--- src/rtl/mp_responder.sv ---
// mp_responder: memory-side responder for cache line-fill reads and write-backs, valid/ready on both sides
// clock, reset        : rising-edge clock, synchronous active-high reset
// req_valid/req_ready : request handshake; req_wren, req_address, req_data describe the request
// resp_valid/resp_ready: response handshake; resp_data, resp_wren describe the response
// rd_count, wr_count  : saturating counts of completed reads and writes
module mp_responder #(
  parameter int ADDR_W  = 8,
  parameter int DATA_W  = 8,
  parameter int LATENCY = 2
) (
  input  logic              clock,
  input  logic              reset,
  input  logic              req_valid,
  output logic              req_ready,
  input  logic              req_wren,
  input  logic [ADDR_W-1:0] req_address,
  input  logic [DATA_W-1:0] req_data,
  output logic              resp_valid,
  input  logic              resp_ready,
  output logic [DATA_W-1:0] resp_data,
  output logic              resp_wren,
  output logic [7:0]        rd_count,
  output logic [7:0]        wr_count
);
  typedef enum logic [1:0] {IDLE, ACCESS, RESPOND} state_t;
  state_t state, state_n;
  logic [3:0] cnt;
  logic [ADDR_W-1:0] addr;
  logic [DATA_W-1:0] data;
  logic wren;
  // Words are stored XORed with their own address, so a zero-initialised array reads back mem[i] = i.
  logic [DATA_W-1:0] mem [2**ADDR_W];
  logic [DATA_W-1:0] pat;
  logic accept, commit, handshake;
  always_comb begin
    pat       = DATA_W'(addr);
    accept    = state == IDLE && req_valid;
    commit    = state == ACCESS && cnt == 4'd0;
    handshake = state == RESPOND && resp_ready;
    req_ready  = state == IDLE;
    resp_valid = state == RESPOND;
    state_n = accept ? ACCESS : commit ? RESPOND : handshake ? IDLE : state;
  end
  always_ff @(posedge clock) state <= reset ? IDLE : state_n;
  always_ff @(posedge clock) begin
    if (reset) begin
      cnt       <= 4'd0;
      resp_data <= '0;
      resp_wren <= 1'b0;
      rd_count  <= 8'd0;
      wr_count  <= 8'd0;
    end else begin
      if (accept) begin
        addr <= req_address;
        data <= req_data;
        wren <= req_wren;
        cnt  <= 4'(LATENCY - 1);
      end
      if (state == ACCESS && cnt != 4'd0) cnt <= cnt - 4'd1;
      if (commit) begin
        resp_data <= wren ? data : mem[addr] ^ pat;
        resp_wren <= wren;
      end
      if (handshake && wren && wr_count != 8'hFF) wr_count <= wr_count + 8'd1;
      if (handshake && !wren && rd_count != 8'hFF) rd_count <= rd_count + 8'd1;
    end
  end
  always_ff @(posedge clock) if (!reset && commit && wren) mem[addr] <= data ^ pat;
endmodule

--- config.mk ---
export PLATFORM = ihp-sg13g2
export DESIGN_NAME = mp_responder
export DESIGN_NICKNAME = d
export VERILOG_FILES = /design/src/rtl/mp_responder.sv
export SDC_FILE = /design/constraint.sdc
export NUM_CORES = 2
export LEC_CHECK = 0
export BUFFER_PORTS_ARGS = -buffer_cell sg13g2_buf_4
export CAP_MARGIN = 20
export CORE_MARGIN = 20
export CORE_UTILIZATION = 45
export DETAILED_ROUTE_END_ITERATION = 6
export PLACE_DENSITY = 0.63
export REMOVE_ABC_BUFFERS = 1
export SETUP_SLACK_MARGIN = 0.3
export SKIP_LAST_GASP = 1
export SYNTH_ARGS = -nofsm -noshare
export SYNTH_HDL_FRONTEND = slang
export SYNTH_SLANG_ARGS = --single-unit
export TNS_END_PERCENT = 50
--- constraint.sdc ---
create_clock -name clock -period 3.2 [get_ports clock]
set_input_delay 0.32 -clock clock [delete_from_list [all_inputs] [get_ports clock]]
set_output_delay 0.32 -clock clock [all_outputs]
set_load 0.02 [all_outputs]
# --- Word level (Yosys, flattened, before mapping) ---
# Memories as Yosys holds them, arrays and structs flattened. A register that Yosys moved wholly into a read port is not among the register bits.
# Cells that the tools add are included.
word_totals:
  reg_bits: 48
  ramBits: 2048
  in_bits: 21
  out_inout_bits: 27
  elab_cells: 50
  memories: 1
mem_list:
  columns: ["name", "words", "word_bits", "rd", "rd_ports_with_merged_regs", "write_ports", "line", "rtl"]
  rows:
  - ["mem", 256, 8, 1, 1, 1, "32", "logic [DATA_W-1:0] mem [2**ADDR_W];"]
classes:
  addsub: 3
  eq_ne: 4
  muxes: 9
  bitwise: 3
  reduce_logical: 20
op_table:
  columns: ["cell", "n"]
  rows:
  - ["$add 8x1->8 const B", 2]
  - ["$mux 8", 2]
  - ["$ne 8x8->1 const B", 2]
  - ["$xor 8x8->8", 2]
  - ["$logic_and 1x1->1", 10]
  - ["$mux 4", 2]
  - ["$logic_not 4->1", 1]
  - ["$mux 2", 2]
  - ["$reduce_bool 2->1", 2]
  - ["$reduce_bool 4->1", 1]
  - ["$sub 4x1->4 const B", 1]
  - ["$mux 1", 3]
  - ["$reduce_bool 3->1", 1]
  - ["$eq 2x1->1 const B", 1]
  - ["$eq 2x2->1 const B", 1]
  - ["$logic_not 1->1", 2]
  - ["$logic_not 2->1", 1]
  - ["$reduce_and 2->1", 1]
  - ["$reduce_or 2->1", 1]
  - ["$not 1->1", 1]

# --- Logic depth before layout (Yosys ltp) ---
depth:
  depth_word: 6
  ltp_mapped: 15
  ltp_nobuf: 8

# --- Worst setup path after synthesis ---
# OpenSTA, ideal clock, no wires.
synth_path:
  path_kind: "register -> register"
  from: "register with a tool-made name"
  to: "register resp_data[5]"
  setup_ns: 0.138
  arrival_ns: 1.690
  t_required_ns: 3.062
  slack_ns: 1.372
  stages_incl_launch_ff: 12
  n_path_buf: 5
  synth_period_minus_slack_ns: 1.828
  path_cell_list: "dfrbpq_1 > buf_1 > buf_4 > buf_8 > buf_4 > buf_4 > mux4_1 > mux4_1 > a221oi_1 > nand4_1 > xnor2_1 > a221oi_1"
synth_lines:
  columns: ["element", "line", "rtl"]
  rows:
  - ["end signal: assignment", "61", "resp_data <= wren ? data : mem[addr] ^ pat;"]
  - ["end: declaration", "20", "output logic [DATA_W-1:0] resp_data,"]

==> run summary <==
In this run, CTS created clock tree buffers numbering 344. Counting every instance in the synthesized netlist gives 8929. The flow ran to the end, but the final reports show violations.

The tools report the area of the mapped netlist as 188000 sq um. The register cell area after layout is 103000 sq um. Area added between synthesis and finish: 13.3%.

Data on the critical path is required at its endpoint by 3520 ps. The transition time of the tightest slew-check pin is 931 ps, and the simple-gate portion of the synthesized area is 11.6%. The total of flip-flops plus latches after synthesis was 2104. The wire length per cell after detailed routing was 36.2 um. For the overall fraction of global-route tracks in use, the log shows 11.2%. The die is 687 um wide. The standby leakage power was 14000 nW. The flow inserted 0 tap cells. The critical path in this run is classified as reg -> reg. The number of cells on the worst reg-to-reg path works out to 9. The minimum clock period was 2920 ps; the insertion delay to the later sink of the worst-skew pair was 480 ps.

The top cell types in the final layout, fill and taps aside, are tiehi (2104), dfrbpq_1 (2101), nand2_1 (1659). STA classifies the critical path endpoint as a flop. For this run, the leading register cell type out of synthesis is dfrbpq_1. The synthesized-area fraction occupied by ao, oa, aoi and oai cells was 11.7%.

The path class of the tightest hold or removal check is reg -> reg. The logs give 0.521 for the placer's final routability congestion estimate and 0 for the number of antenna-violating nets in the routed design. The run gives 3240 ps as the arrival time at the worst endpoint. The total congestion overflow is 0, and the maximum number of pins on one net before global-route repair is 17. The run gives 2104 as the count of clock tree sinks. Dividing the final minimum period by the clock period gives 91.2%.

Fraction of final layout cells with drive strength greater than 1: 8.78%. The height of the chip works out to 687 um. The max-fanout violation count was 3; the fraction of synthesized area in multiplexers was 11.8%.

The leading cell type in the layout, fill and taps excluded was tiehi. Clock skew on the completed layout was measured at 28.9 ps. The cell sitting at the root of the clock tree is a buf_16.

Before antenna repair, the detailed router went through 5 iterations. The number of cells in the design after placement was 11300; the count of final setup violators was 0. The starting DRC count in detailed routing was 4925. The number of warnings reported in the yosys synthesis log is 1.

The run gives 0 as the count of pins over their slew limit. The per-cell via count in the routed design is 6.26, and the clock transition at the register clock pins on the worst setup and hold paths after CTS is 20 ps. VDD sags by at most 0.00805 V. After detailed routing, the number of remaining DRC violations is 0. The H-tree generated during clock tree synthesis spans 6 levels.

For the total area of multi-input combinational cells, the log shows 66300 sq um. Power spread over the standard cell area amounts to 355 nW/um^2. After synthesis, the largest family of logic cells by area is multiplexers. The first global-routing pass estimated 608 mm of wire.

STA classifies the critical path startpoint as a flop. The tools report the via total after detailed routing as 73500. The longest clock path from root to sink contains 4 buffers. The fill cell total of the finished layout was 22400. Measured on the finished design, the core utilization comes to 51.3%. The final reports fail on max-fanout violations. The count of cells in the finished layout, fillers not included, comes to 11700. The final layout contains 11700 nets. Headroom to the max-slew limit came out at 62.9%.

The hold violation count in the final report was 0; the final sum of negative setup slack was 0 ps. The initial antenna violation count was 4. Along the worst path, the maximum fanout reaches 8.

Pin placement for this block handled 48 I/O pins. For the floorplan die area, the log shows 472000 sq um. Timing would allow up to 342 MHz. The floorplan has 170 rows. The xor/xnor cell area share of the yosys netlist came out at 0.185%. Setup repair after global routing could not meet its margin everywhere. Once detailed placement completed, the half-perimeter wirelength came to 332 mm. The initial utilization of the core area, before any placement, comes to 45.3%. Counting instances, the worst hold path has a depth of 2. Number of input and output port buffers inserted: 47.

The design draws 75.8 mW. The number of global-route vias before repair is 73900. The register area share after synthesis is 54.8%. TritonCTS built the clock tree. For this block, the routed nets add up to 425 mm of wire.

The region available for standard cell placement spans 415000 sq um. Dividing the synthesized area by the synthesized cell count gives 21.1 sq um. The logs give 40 for the unique cell type count in the Yosys netlist and 0 for the max-capacitance violation count.
where the power goes:
group          switching [mW]  internal, mW
clock network            8.36          16.6
logic                    8.08          5.75
registers               0.361          36.6
total                    16.8          59.0
worst paths after layout:
check        slack, ps                        end             startpoint
min                280      mem[157][4]$_DFFE_PP_  mem[157][4]$_DFFE_PP_
max reg2reg        280  resp_data[5]$_SDFFE_PP0P_                   flop
min reg2reg        280      mem[157][4]$_DFFE_PP_  mem[157][4]$_DFFE_PP_
max                280  resp_data[5]$_SDFFE_PP0P_                   flop
flip-flops by register name, indices dropped and copies added (netlist names), named ones only:
register,flops
addr,8
cnt,4
data,8
mem,2048
rd_count,8
resp_data,8
resp_wren,1
state,2
wr_count,8
wren,1
layout make-up:
class                   count  area share (%)
tie cells                2104            7.16
repair buffers           1401            5.55
inverters                  25          0.0638
diodes                      7          0.0179
flip-flops and latches   2104            48.3
clock buffers             365            7.77
multi-input cells        5727            31.1
worst max-delay path, stage by stage, from the launching register on:
cell,delay (ps)
dfrbpq_1,350
buf_1,220
inv_1,180
buf_1,200
nor2_1,630
nand3_1,430
nand4_1,290
nand4_1,200
xnor2_1,140
a221oi_1,130
cell families after synthesis:
logic type	count (synthesis)
xor gates and xnor gates	24
muxes	640
AOI/OAI and AO/OA	2301
DFF	2104
buffers and inverters	1097
other	1
and+or+nand+nor	2762
synth_stat cells, types with 2 or more instances:
| master | count | area, sq um |
|---|---|---|
| or3_1 | 2 | 25.4 |
| xor2_1 | 9 | 131 |
| a21oi_2 | 128 | 1860 |
| nor2_1 | 548 | 3980 |
| nand2_2 | 149 | 1620 |
| a221oi_1 | 31 | 450 |
| buf_2 | 79 | 717 |
| xnor2_1 | 15 | 218 |
| nand2_1 | 1659 | 12000 |
| nand4_1 | 27 | 294 |
| and3_1 | 8 | 102 |
| a22oi_1 | 96 | 1040 |
| dfrbpq_1 | 2104 | 103000 |
| mux4_1 | 531 | 20200 |
| and2_1 | 26 | 236 |
| buf_1 | 328 | 2380 |
| a21oi_1 | 430 | 3900 |
| nand3_1 | 45 | 408 |
| nor3_1 | 25 | 227 |
| o21ai_1 | 1605 | 14600 |
| or4_1 | 7 | 102 |
| nor4_2 | 2 | 43.5 |
| mux2_1 | 109 | 1980 |
| a21o_1 | 11 | 140 |
| buf_4 | 284 | 4120 |
| inv_1 | 25 | 136 |
| buf_16 | 116 | 5260 |
| buf_8 | 265 | 6250 |
| nand2b_1 | 48 | 435 |
| nor4_1 | 20 | 218 |
| nor2_2 | 130 | 1420 |
| or2_1 | 14 | 127 |
| nor2b_1 | 46 | 417 |
layer usage:
layer	global-route usage [%]	wire, um
Metal2	26.0	209000
Metal3	18.6	192000
Metal4	0.801	21400
Metal5	0.136	2050
through the flow:
step	worst slack (ps)	area (sq um)	hold slack (ps)
final	280	213000	277
after global routing	224	213000	222
after CTS	309	213000	226
after detailed placement	-200	196000	274
after global placement	-72.5	196000	270
after floorplan	-12310	185000	260
what timing repair did:
action                                  4_1_cts  5_1_grt
setup buffers                                 2        0
pin swaps                                     3        3
gates cloned                                  0        0
endpoints found under the setup margin        1        6
hold buffers                                 22        0
hold endpoints to repair                     30        0
resized for setup                            11        5
Power figures use the tool's default switching activity.
